## src/rtl/fetch_ctrl.sv

```systemverilog
// Instruction fetch controller: drives a word-indexed pc into a registered-read instruction
// memory and presents fetched instructions to decode, with stall skid, redirect and fault handling.
module fetch_ctrl #(
  parameter logic [31:0] RESET_PC  = 32'd0,
  parameter int unsigned MEM_DEPTH = 1024,
  parameter int unsigned PC_INC    = 1
) (
  input  logic        clk,
  input  logic        reset,
  input  logic        stall,
  input  logic        redirect,
  input  logic [31:0] redirect_pc,
  output logic [31:0] pc,
  input  logic [31:0] mem_instruction,
  output logic [31:0] if_instr,
  output logic [31:0] if_pc,
  output logic        if_valid,
  output logic        fault
);

  typedef enum logic [1:0] {BOOT, RUN, HOLD, FAULT} state_t;

  state_t      state, state_nx;
  logic [31:0] pc_nx;
  logic [31:0] pc_d1, pc_d1_nx;
  logic        vld_d1, vld_d1_nx;
  logic [31:0] skid, skid_nx;
  logic        fault_nx;

  logic [32:0] seq_pc;
  logic        seq_oob;
  logic        redir_oob;
  logic        drained;

  // 33-bit arithmetic so the end of memory is detected instead of silently wrapping
  assign seq_pc    = {1'b0, pc} + 33'(PC_INC);
  assign seq_oob   = seq_pc >= 33'(MEM_DEPTH);
  assign redir_oob = {1'b0, redirect_pc} >= 33'(MEM_DEPTH);
  // The last legal pc has already been handed to decode; only then is it time to fault
  assign drained   = vld_d1 && (pc_d1 == pc);

  always_ff @(posedge clk) begin
    if (reset) begin
      state  <= BOOT;
      pc     <= RESET_PC;
      pc_d1  <= '0;
      vld_d1 <= 1'b0;
      skid   <= '0;
      fault  <= 1'b0;
    end else begin
      state  <= state_nx;
      pc     <= pc_nx;
      pc_d1  <= pc_d1_nx;
      vld_d1 <= vld_d1_nx;
      skid   <= skid_nx;
      fault  <= fault_nx;
    end
  end

  always_comb begin
    state_nx  = state;
    pc_nx     = pc;
    pc_d1_nx  = pc_d1;
    vld_d1_nx = vld_d1;
    skid_nx   = skid;
    fault_nx  = fault;
    unique case (state)
      BOOT: state_nx = RUN;
      RUN, HOLD: begin
        if (redirect) begin
          vld_d1_nx = 1'b0;
          if (redir_oob) begin
            fault_nx = 1'b1;
            state_nx = FAULT;
          end else begin
            pc_nx    = redirect_pc;
            state_nx = RUN;
          end
        end else if (stall) begin
          // Only a valid instruction needs saving; the memory output moves on next cycle
          if (state == RUN && vld_d1) begin
            skid_nx  = mem_instruction;
            state_nx = HOLD;
          end
        end else begin
          state_nx = RUN;
          if (!seq_oob) begin
            pc_nx     = seq_pc[31:0];
            pc_d1_nx  = pc;
            vld_d1_nx = 1'b1;
          end else if (drained) begin
            vld_d1_nx = 1'b0;
            fault_nx  = 1'b1;
            state_nx  = FAULT;
          end else begin
            pc_d1_nx  = pc;
            vld_d1_nx = 1'b1;
          end
        end
      end
      FAULT: state_nx = FAULT;
      default: state_nx = BOOT;
    endcase
  end

  assign if_pc    = pc_d1;
  assign if_valid = vld_d1;
  assign if_instr = (state == HOLD) ? skid : mem_instruction;

endmodule

```

## config.mk

```make
export PLATFORM = ihp-sg13g2
export DESIGN_NAME = fetch_ctrl
export DESIGN_NICKNAME = d
export VERILOG_FILES = /design/src/rtl/fetch_ctrl.sv
export SDC_FILE = /design/constraint.sdc
export NUM_CORES = 1
export LEC_CHECK = 0
export ABC_AREA = 0
export BUFFER_PORTS_ARGS = -buffer_cell sg13g2_buf_2
export CORE_ASPECT_RATIO = 1.75
export CORE_MARGIN = 20
export CORE_UTILIZATION = 54
export CTS_CLUSTER_DIAMETER = 80
export CTS_CLUSTER_SIZE = 4
export DETAILED_ROUTE_END_ITERATION = 10
export PLACE_DENSITY = 0.94
export SYNTH_ARGS = -nofsm -noshare
export SYNTH_HDL_FRONTEND = slang
export SYNTH_SLANG_ARGS = --single-unit
```

## constraint.sdc

```tcl
create_clock -name clk -period 2.5 [get_ports clk]
set_clock_uncertainty 0.15 [all_clocks]
set_input_delay 0.125 -clock clk [delete_from_list [all_inputs] [get_ports clk]]
set_output_delay 0.125 -clock clk [all_outputs]
set_load 0.01 [all_outputs]
```

==> reports/qor.txt, run 1 <==
Critical-path cell list: nand4_1, or4_1, or4_1, a221oi_1, a21oi_2, nor3_2, buf_2, buf_1, mux2_1
GPL Wtd Cong: 0.554
Max Slew Vio Count: 0
Pint: 3.33 mW
Synth area leaders: dfrbpq_1 50%, mux2_1 12%, nor2b_1 6.0%
Power per cell area: 296 nW/um2
Type of origin of the critical path: register
Reg area: 4900 um2
Tap cells: 0
First-pass GRT wire length: 37600 um
Post-synth top cells: 100 x dfrbpq_1, 70 x nand2_1, 64 x nor2b_1
Worst-margin pin slew: 321 ps
Violated checks: fanout limit
Sequential element share of the synthesized area: 50.3%
Setup Viol. Count Final: 0
Synth Warn #: 1
Placeable core area: 17600 um2
Total grt overflow: 0
DRT Pass-1 Iters: 5
Antenna violations before repair: 0
Postcts setup bufs: 0
Switching power: 0.664 mW
Worst r2r path cells: 9
Worst Path Max Fanout: 8
Clock Pin Slew Worst Setup and Hold Paths: 30 ps
Crit path required time: 2520 ps
Peak VDD IR: 0.00354 V
Sw Share: 16.6%
TritonCTS Buffers: 17
Wirelength, routed: 25100 um
Max incr delay on CP: 290 ps
FF+latch count, synth: 100
Period utilisation layout: 90.6%
Final setup TNS: 0 ps
Final Hold Viols: 0
Die X-Extent: 142 um
Worst path slowest cell: or4_1
CTS HTree Levels: 4
Initial DRC count: 362
Yosys top cell area share: 50.3%
Hold Crit Class: primary input to register
Endpoint class of the critical path: register
Combinational share of power: 8.2%
Vias in the first global route: 5004
WP data arrival: 2290 ps
Remaining DRCs: 0
GR Util All Layers: 11.1%
Syn_area_per_cell: 17.5 um2
Worst-Skew Late Latency: 300 ps
Unrepaired setup endpoints after global routing: no
Vias: 5223
RR Startpoint: pc[5]
Buffers on Ports: 165
Fmax: 0.441 GHz
Clock sink count: 100
Clock buffer depth: 2
CTS tree: built
Main synth FF type: dfrbpq_1
Levels on crit path: 9
Root Buffer: buf_8
Number of diodes: 0
R2R Setup Slk: 230 ps
Largest net degree at the start of global routing: 17
Area of the multi-input gates: 4470 um2
Flop pwr share: 55.2%
# fillers: 696
Setup CP Type: register to register
Pleak: 367 nW
Status: finished with violations
Syn-to-layout area delta: 38.2%
Share of layout cells above drive strength 1: 21.2%
Fin crit period: 2270 ps
Starting Density: 55.4%
Mapped Area: 9750 um2
Via/cell ratio: 5.78
Mapped Cells: 558
Max-fanout violation count: 1
Crit path max-delay family: simple AND/OR/NAND/NOR gates
Final net count: 961
Chip Height: 218 um
Post-route ant nets: 0
Max Cap Viol: 0
Count leader, synth: dfrbpq_1
R2r endpoint: if_pc[28]
Hold WS: 14.0 ps
Yosys cell types: 32
Worst path most repeated cell: or4_1
WP buf/inv: 2
Clk pwr share: 36.6%
Slew HR: 87.2%
Crit path launch: pc[5]
Yosys top cell by area: dfrbpq_1
Die ar.: 30800 um2
I/O Pins: 166
Critical Path Sink: if_pc[28]
Wire per inst: 27.7 um
Detailed Place HPWL: 18200 um
Std cell rows: 46
## cells by family after synthesis
| logic type | synth area share, % |
|---|---|
| compound gates | 6.53 |
| xor+xnor | 4.76 |
| buf+inv | 3.82 |
| flops | 50.3 |
| mux | 11.9 |
| other cells | 0.0744 |
| simple gates | 22.6 |
## routing by layer
metal	up-vias	global-route usage, %	wire length, um
Metal1	2551	-	-
Metal2	2417	31.7	13900
Metal3	252	14.4	9540
Metal4	3	0.476	1590
Metal5	-	0	17
## area by class of cell
cell class | instances | share of cell area, %
clock buffers | 17 | 5.56
flip-flops and latches | 100 | 36.4
inverters | 6 | 0.242
tie cells | 100 | 5.39
clock inverters | 12 | 0.485
repair buffers | 254 | 18.8
multi-input cells | 414 | 33.2
## metrics by stage
step	power (mW)	setup WS [ps]	instance area (um2)	util, %	cells
2_1_floorplan	2.39	525	10500	-	657
3_3_place_gp	2.49	323	12000	68.0	832
3_5_place_dp	2.49	263	12000	68.0	832
4_1_cts	3.99	228	13500	76.5	903
5_1_grt	4.09	33.5	13500	76.5	903
6_report	3.99	235	13500	76.5	903
## power by group through the flow
| stage | sequential (mW) | clock, mW | combinational [mW] |
|---|---|---|---|
| 2_1_floorplan | 2.22 | 0 | 0.167 |
| 3_3_place_gp | 2.22 | 0 | 0.267 |
| 3_5_place_dp | 2.22 | 0 | 0.270 |
| 4_1_cts | 2.20 | 1.47 | 0.313 |
| 5_1_grt | 2.20 | 1.54 | 0.353 |
| 6_report | 2.20 | 1.46 | 0.326 |
## how the worst min path moves through the flow
stage,start,to,slack [ps],cells past startpoint
2_1_floorplan,mem_instruction[0],skid[0],80,2
3_3_place_gp,fault,fault,140,2
3_5_place_dp,fault,fault,140,2
4_1_cts,stall,state[1],7,5
5_1_grt,stall,state[1],50,5
6_report,stall,state[1],10,5
## worst reg2reg max path, stage delays in order (launching register included)
cell,delay [ps]
dfrbpq_1,260
nand4_1,180
or4_1,290
or4_1,220
a221oi_1,230
a21oi_2,90
nor3_2,120
buf_2,160
buf_1,230
mux2_1,210
## sequential cells by signal, indices dropped and copies added (netlist names)
name and count:
if_pc 32, pc 32, skid 32, state 2, fault 1, if_valid 1
## cell usage in the layout (no fill, tap or decap), types with 2 or more instances in the layout
| cell type | n |
|---|---|
| nor3_1 | 15 |
| xor2_1 | 4 |
| a22oi_1 | 7 |
| buf_1 | 43 |
| and3_1 | 2 |
| or4_1 | 2 |
| nand3b_1 | 3 |
| nor2b_1 | 64 |
| dfrbpq_1 | 100 |
| tiehi | 100 |
| a221oi_1 | 2 |
| nand3_1 | 5 |
| nand2b_1 | 11 |
| a21oi_1 | 42 |
| buf_16 | 16 |
| nor4_1 | 12 |
| mux2_1 | 62 |
| o21ai_1 | 15 |
| nand2_1 | 70 |
| buf_2 | 169 |
| xnor2_1 | 28 |
| and2_1 | 30 |
| nand4_1 | 12 |
| dlygate4sd3_1 | 42 |
| nor2_1 | 20 |
| mux2_2 | 2 |
| inv_1 | 18 |
## timing repair
item	4_1_cts	5_1_grt
resized for setup	0	0
hold endpoints to repair	43	0
hold buffers	42	0
Note: power is estimated with default switching activity, not from simulation.
==> run 2: changes to the inputs <==
Settings changed: CAP_MARGIN set to 20, CTS_BUF_LIST set to sg13g2_buf_8.
==> run 2 against run 1 <==
The run still ends with fanout limit unresolved. Global-route usage is 0.41 points lower. Core utilization is 2.9 points lower. Clock-buffer cell count stayed put. Cell area is 3.8% lower. Sequential share of layout area is 1.4 points higher. First-iteration DRC count is 2.8% higher. Die area stayed put. Sequential power hardly changed. Combinational power is 4% lower. Wire length is 3.7% lower. Via count is 2.9% lower.
==> reports/qor.txt, run 2 (synthesized netlist as in run 1, its figures left out) <==
Die ar.: 30800 um2 (unchanged)
Initial DRC count: 372 (+2.8%)
Setup CP Type: register to register
Detailed Place HPWL: 18200 um (unchanged)
# fillers: 747 (+7.3%)
Largest net degree at the start of global routing: 17 (unchanged)
Period utilisation layout: 89.6% (-0.98 points)
WP data arrival: 2200 ps (-90 ps)
Clock Pin Slew Worst Setup and Hold Paths: 30 ps (about the same)
CTS HTree Levels: 4 (unchanged)
Max Cap Viol: 0 (unchanged)
Routed wl Metal3: 9270 um (-2.8%)
Final Hold Viols: 0 (unchanged)
GPL Wtd Cong: 0.554 (unchanged)
Switching power: 0.581 mW (-13%)
Max-fanout violation count: 1 (unchanged)
Hold Crit Class: primary input to register
Starting Density: 55.4% (unchanged)
Flop pwr share: 64.0% (+8.8 points)
Via/cell ratio: 5.68 (-1.8%)
Grt Metal4 use: 0.655% (+0.18 points)
Placed Area: 12000 um2 (unchanged)
Worst-Skew Late Latency: 240 ps (-60 ps)
I/O Pins: 166 (unchanged)
Metal2 Use GR: 30.3% (-1.4 points)
Worst hold start: redirect_pc[9]
Clk pwr share: 26.8% (-9.8 points)
Crit path launch: pc[5]
Vias in the first global route: 4942 (-1.2%)
Chip Height: 218 um (unchanged)
Final setup TNS: 0 ps (unchanged)
Fmax: 0.446 GHz (+1.1%)
Buffers on Ports: 165 (unchanged)
TritonCTS Buffers: 17 (unchanged)
Antenna violations before repair: 0 (unchanged)
Clock buffer depth: 2 (unchanged)
Unrepaired setup endpoints after global routing: no
CTS tree: built
Post-route ant nets: 0 (unchanged)
Max Slew Vio Count: 0 (unchanged)
Endpoint class of the critical path: register
Postcts setup bufs: 0 (unchanged)
Tap cells: 0 (unchanged)
Die X-Extent: 142 um (unchanged)
Wirelength, routed: 24100 um (-3.7%)
Combinational share of power: 9.1% (+0.9 points)
Metal4 Wirelength: 1620 um (+1.7%)
Pint: 2.86 mW (-14%)
Pleak: 384 nW (+4.5%)
Syn-to-layout area delta: 33.0%
Crit path required time: 2460 ps (-60 ps)
Share of layout cells above drive strength 1: 21.4% (+0.24 points)
Violated checks: fanout limit
Worst Slack Setup Final: 260 ps (+24.5 ps)
Metal3 usage: 13.9% (-0.51 points)
Vias: 5072 (-2.9%)
Design area: 13000 um2 (-3.8%)
Placement Setup Slack: 263 ps (unchanged)
Placeable core area: 17600 um2 (unchanged)
Number of diodes: 0 (unchanged)
RR Startpoint: pc[5]
Worst Path Max Fanout: 8 (unchanged)
Routed Metal2 length: 13200 um (-4.9%)
Setup Viol. Count Final: 0 (unchanged)
Commonest non-fill, non-tap cells in the layout: 169 x buf_2, 100 x dfrbpq_1, 100 x tiehi
Final net count: 951 (-1.0%)
Power per cell area: 265 nW/um2 (-11%)
Std cell rows: 46 (unchanged)
Fin crit period: 2240 ps (-24.5 ps)
DRT Pass-1 Iters: 5 (unchanged)
Worst-margin pin slew: 294 ps (-26.4 ps)
GR Util All Layers: 10.7% (-0.41 points)
Total grt overflow: 0 (unchanged)
Sw Share: 16.9% (+0.26 points)
GR peak layer: Metal2
Remaining DRCs: 0 (unchanged)
Root Buffer: buf_8
Type of origin of the critical path: register
Status: finished with violations
Clock sink count: 100 (unchanged)
First-pass GRT wire length: 36200 um (-3.8%)
Wire per inst: 27.0 um (-2.6%)
Slew HR: 88.3% (+1.1 points)
Commonest non-fill, non-tap cell in the layout: buf_2
Peak VDD IR: 0.00336 V (-5.2%)
## run 2: cell types whose count changed in the layout (fill, tap and decap cells not counted)
cell and change:
buf_16 -16, dlygate4sd3_1 -10, buf_8 +16
## run 2: area by class of cell
cell class / instances / area, um2 / share of cell area [%]
clock buffer: 17 / 401 / 3.09
sequential: 100 / 4900 / 37.8
clock inverter: 12 / 65.3 / 0.504
multi-input combinational: 414 / 4470 / 34.5
inverter: 6 / 32.7 / 0.252
timing repair buffer: 244 / 2370 / 18.3
tie: 100 / 726 / 5.60
## run 2: metal layers
layer,share of wire (%),vias to the layer above
Metal1,-,2533
Metal2,55,2305
Metal3,38,232
Metal4,6.7,2
Metal5,0.0083,-
## run 2: power groups by stage
stage | sequential, mW | clock [mW] | combinational, mW
5_1_grt | 2.20 | 0.992 | 0.340
3_5_place_dp | 2.22 | 0 | 0.270
3_3_place_gp | 2.22 | 0 | 0.267
4_1_cts | 2.20 | 0.927 | 0.303
6_report | 2.20 | 0.922 | 0.314
2_1_floorplan | 2.22 | 0 | 0.167
## run 2: stage by stage
| step | std cells | total power [mW] | util (%) | hold slack [ps] |
|---|---|---|---|---|
| after floorplan | 657 | 2.39 | - | 80.8 |
| after global placement | 832 | 2.49 | 68.0 | 135 |
| after CTS | 893 | 3.43 | 73.6 | 9.86 |
| after detailed placement | 832 | 2.49 | 68.0 | 136 |
| final | 893 | 3.44 | 73.6 | 18.1 |
| after global routing | 893 | 3.53 | 73.6 | 5.69 |
## run 2: path summary, 6_finish.rpt
| path | end | slack [ps] | cells after the start |
|---|---|---|---|
| min | pc[9] | 20 | 4 |
| max reg2reg | if_pc[28] | 260 | 9 |
| max | if_pc[28] | 260 | 9 |
| min reg2reg | fault | 150 | 2 |
## run 2: critical path, cell delays in order, from the launching register on
cell,delay (ps)
dfrbpq_1,250
nand4_1,170
or4_1,290
or4_1,220
a221oi_1,230
a21oi_2,90
nor3_2,120
buf_2,160
buf_1,220
mux2_1,210
## run 2: what timing repair did
action,4_1_cts,5_1_grt
hold buffers,32,0
gates resized for setup,0,0
setup endpoints to repair,0,0
hold endpoints to repair,32,0
==> run 3: changes to the inputs <==
Settings changed: ABC_AREA 0 to 1, CORE_UTILIZATION 54 to 55, GPL_TIMING_DRIVEN set to 0, SLEW_MARGIN set to 15.
==> run 3 against run 2 <==
The flow finishes with violations (fanout limit, setup timing). Clock power increased by 8%. Total power increased by 22%. First-iteration DRC count increased to 3.3 times the previous value. Setup slack got worse by 1700 ps. Die area increased by 6.5%. Combinational power increased to 2.8 times the previous value. Largest cell class is now multi-input combinational cells. Via count increased by 77%.
==> reports/qor.txt, run 3 <==
Unrepaired setup endpoints after global routing: yes
Main synth FF type: dfrbpq_1
Post-synth top cells: 112 x nor2_1, 100 x dfrbpq_1, 95 x nand2_1
Worst path slowest cell: dfrbpq_2
Reg area: 4910 um2 (+0.19%)
Total grt overflow: 0 (unchanged)
Fmax: 0.255 GHz (-43%)
Violated checks: fanout limit, setup timing
Remaining DRCs: 0 (unchanged)
WP data arrival: 3890 ps (+1690 ps)
Clk pwr share: 23.8% (-3.0 points)
Clock buffer depth: 2 (unchanged)
Complex-gate fraction of the synthesized area: 11.9% (+5.4 points)
Synth Warn #: 1 (unchanged)
Std cell rows: 48 (+4.3%)
Placement Setup Slack: -1180 ps (-1440 ps)
# fillers: 524 (-30%)
Layout Cells excl Fill: 1346 (+51%)
Placeable core area: 19200 um2 (+8.8%)
Routed wl Metal3: 16500 um (+78%)
Die ar.: 32800 um2 (+6.5%)
Commonest non-fill, non-tap cell in the layout: buf_1
Syn_area_per_cell: 13.8 um2 (-21%)
Worst Path Max Fanout: 8 (unchanged)
Crit path required time: 2470 ps (about the same)
Setup CP Type: register to register
Yosys top cell area share: 45.5% (-4.8 points)
DRT Pass-1 Iters: 5 (unchanged)
Initial DRC count: 1231 (+230%)
CTS HTree Levels: 4 (unchanged)
GPL Wtd Cong: 0.552 (-0.41%)
Sequential element share of the synthesized area: 45.5% (-4.8 points)
Antenna violations before repair: 0 (unchanged)
Detailed Place HPWL: 23500 um (+30%)
GR peak layer: Metal2
Peak VDD IR: 0.00430 V (+28%)
Synth area leaders: dfrbpq_1 45%, a21oi_1 7.7%, nor2_1 7.5%
Routed Metal2 length: 19900 um (+51%)
Yosys cell types: 30 (-6.3%)
Vias: 8983 (+77%)
Fin crit period: 3920 ps (+1680 ps)
Sw Share: 24.8% (+7.9 points)
Chip Height: 225 um (+3.4%)
Hold Crit Class: primary input to register
Metal3 usage: 20.8% (+6.9 points)
Pint: 3.16 mW (+11%)
Starting Density: 56.2% (+0.87 points)
Max Slew Vio Count: 0 (unchanged)
Power per cell area: 249 nW/um2 (-6.0%)
Setup Viol. Count Final: 67 (+67)
I/O Pins: 166 (unchanged)
Max-fanout violation count: 1 (unchanged)
Period utilisation layout: 157% (+67 points)
Max Cap Viol: 0 (unchanged)
Largest net degree at the start of global routing: 17 (unchanged)
Commonest non-fill, non-tap cells in the layout: 236 x buf_1, 176 x buf_2, 102 x inv_1
Post-route ant nets: 0 (unchanged)
Type of origin of the critical path: register
Pleak: 319 nW (-17%)
Worst-Skew Late Latency: 240 ps (about the same)
Die X-Extent: 146 um (+3.0%)
Endpoint class of the critical path: register
CTS tree: built
Status: finished with violations
Final net count: 1401 (+47%)
Number of diodes: 0 (unchanged)
Flop pwr share: 55.4% (-8.6 points)
Share of layout cells above drive strength 1: 28.4% (+7.0 points)
Worst-margin pin slew: 395 ps (+101 ps)
Switching power: 1.04 mW (+79%)
Vias in the first global route: 8049 (+63%)
Multiplexer area fraction after synthesis: 0% (-12 points)
Final setup TNS: -88080 ps (-88080 ps)
Count leader, synth: nor2_1
Wire per inst: 35.1 um (+30%)
Clock sink count: 100 (unchanged)
Via/cell ratio: 6.67 (+18%)
Combinational share of power: 20.8% (+12 points)
Tap cells: 0 (unchanged)
FF+latch count, synth: 100 (unchanged)
Mapped Cells: 783 (+40%)
Inst Count DP: 1085 (+30%)
Buffers on Ports: 164 (-0.61%)
GR Util All Layers: 17.7% (+7.0 points)
Max incr delay on CP: 220 ps (-70 ps)
XOR/XNOR Fraction of Synth Area: 3.23% (-1.5 points)
Grt Metal4 use: 8.81% (+8.2 points)
Final Hold Viols: 0 (unchanged)
Syn-to-layout area delta: 56.5%
Slew HR: 84.2% (-4.0 points)
Post-synthesis simple-gate area fraction: 30.6% (+8.0 points)
Area of the multi-input gates: 5340 um2 (+19%)
Mapped Area: 10800 um2 (+11%)
Metal4 Wirelength: 10600 um (+550%)
Clock Pin Slew Worst Setup and Hold Paths: 40 ps (about the same)
Worst Slack Setup Final: -1420 ps (-1680 ps)
TritonCTS Buffers: 17 (unchanged)
Root Buffer: buf_8
Wirelength, routed: 47200 um (+96%)
First-pass GRT wire length: 63100 um (+74%)
Yosys top cell by area: dfrbpq_1
Largest family of logic cells by synthesized area: simple AND/OR/NAND/NOR gates
Metal2 Use GR: 45.6% (+15 points)
run 3: changes by cell type after synthesis, moves of 32 or more:
cell	change
nor2b_1	-53
mux2_1	-62
nand3_1	+32
a21oi_1	+49
nor2_1	+92
inv_1	+82
run 3: cell type report:
class | count | share of cell area [%]
Multi-Input combinational cell | 545 | 31.7
Sequential cell | 100 | 29.1
Timing Repair Buffer | 437 | 26.1
Tie cell | 100 | 4.30
Buffer | 43 | 3.09
Inverter | 89 | 2.92
Clock buffer | 17 | 2.38
Clock inverter | 15 | 0.484
run 3: worst paths after layout:
path / endpoint / slack (ps) / cells after the start / start
worst max-delay path: if_pc[25] / -1420 / 28 / pc[2]
worst min-delay path: pc[6] / 80 / 5 / redirect_pc[6]
worst max register to register: if_pc[25] / -1420 / 28 / pc[2]
worst min register to register: skid[0] / 140 / 2 / skid[0]
run 3: cells by family (layout without fill, tap and decap cells):
| logic type | after synthesis | in the layout |
|---|---|---|
| other | 1 | 100 |
| AND/OR/NAND/NOR | 382 | 382 |
| XOR/XNOR | 24 | 24 |
| buffers and inverters | 137 | 601 |
| flip-flops | 100 | 100 |
| AO/OA/AOI/OAI | 139 | 139 |
run 3: through the flow:
stage               hold slack, ps  instance area [um2]  utilization [%]  power (mW)
floorplan                      115                11800                -        2.67
detailed placement             135                13600             70.8        2.93
finish                        78.4                16900             88.0        4.20
global route                  62.8                16900             88.0        4.28
global placement               128                13300             69.3        2.89
CTS                           30.8                16400             85.5        3.97
run 3: critical path: cells and delay by family (launching register included):
| family | cells | cell delay (ps) |
|---|---|---|
| buf+inv | 8 | 860 |
| flops | 1 | 220 |
| simple gates | 20 | 2580 |
run 3: per-layer routing:
layer,part of all wire [%],up-vias
Metal5,0.62,-
Metal4,22,80
Metal3,35,1183
Metal2,42,4096
Metal1,-,3624
run 3: what timing repair did:
action,4_1_cts,5_1_grt
setup buffers,195,37
hold buffers,34,0
pin swaps,22,24
hold endpoints to repair,34,0
endpoints found under the setup margin,67,67
gates resized for setup,61,71
run 3: power groups by stage:
stage,clock network [mW],logic [mW],registers [mW]
6_report,1.00,0.873,2.33
5_1_grt,1.05,0.909,2.33
4_1_cts,0.949,0.713,2.31
3_5_place_dp,0,0.600,2.33
3_3_place_gp,0,0.560,2.33
2_1_floorplan,0,0.339,2.34
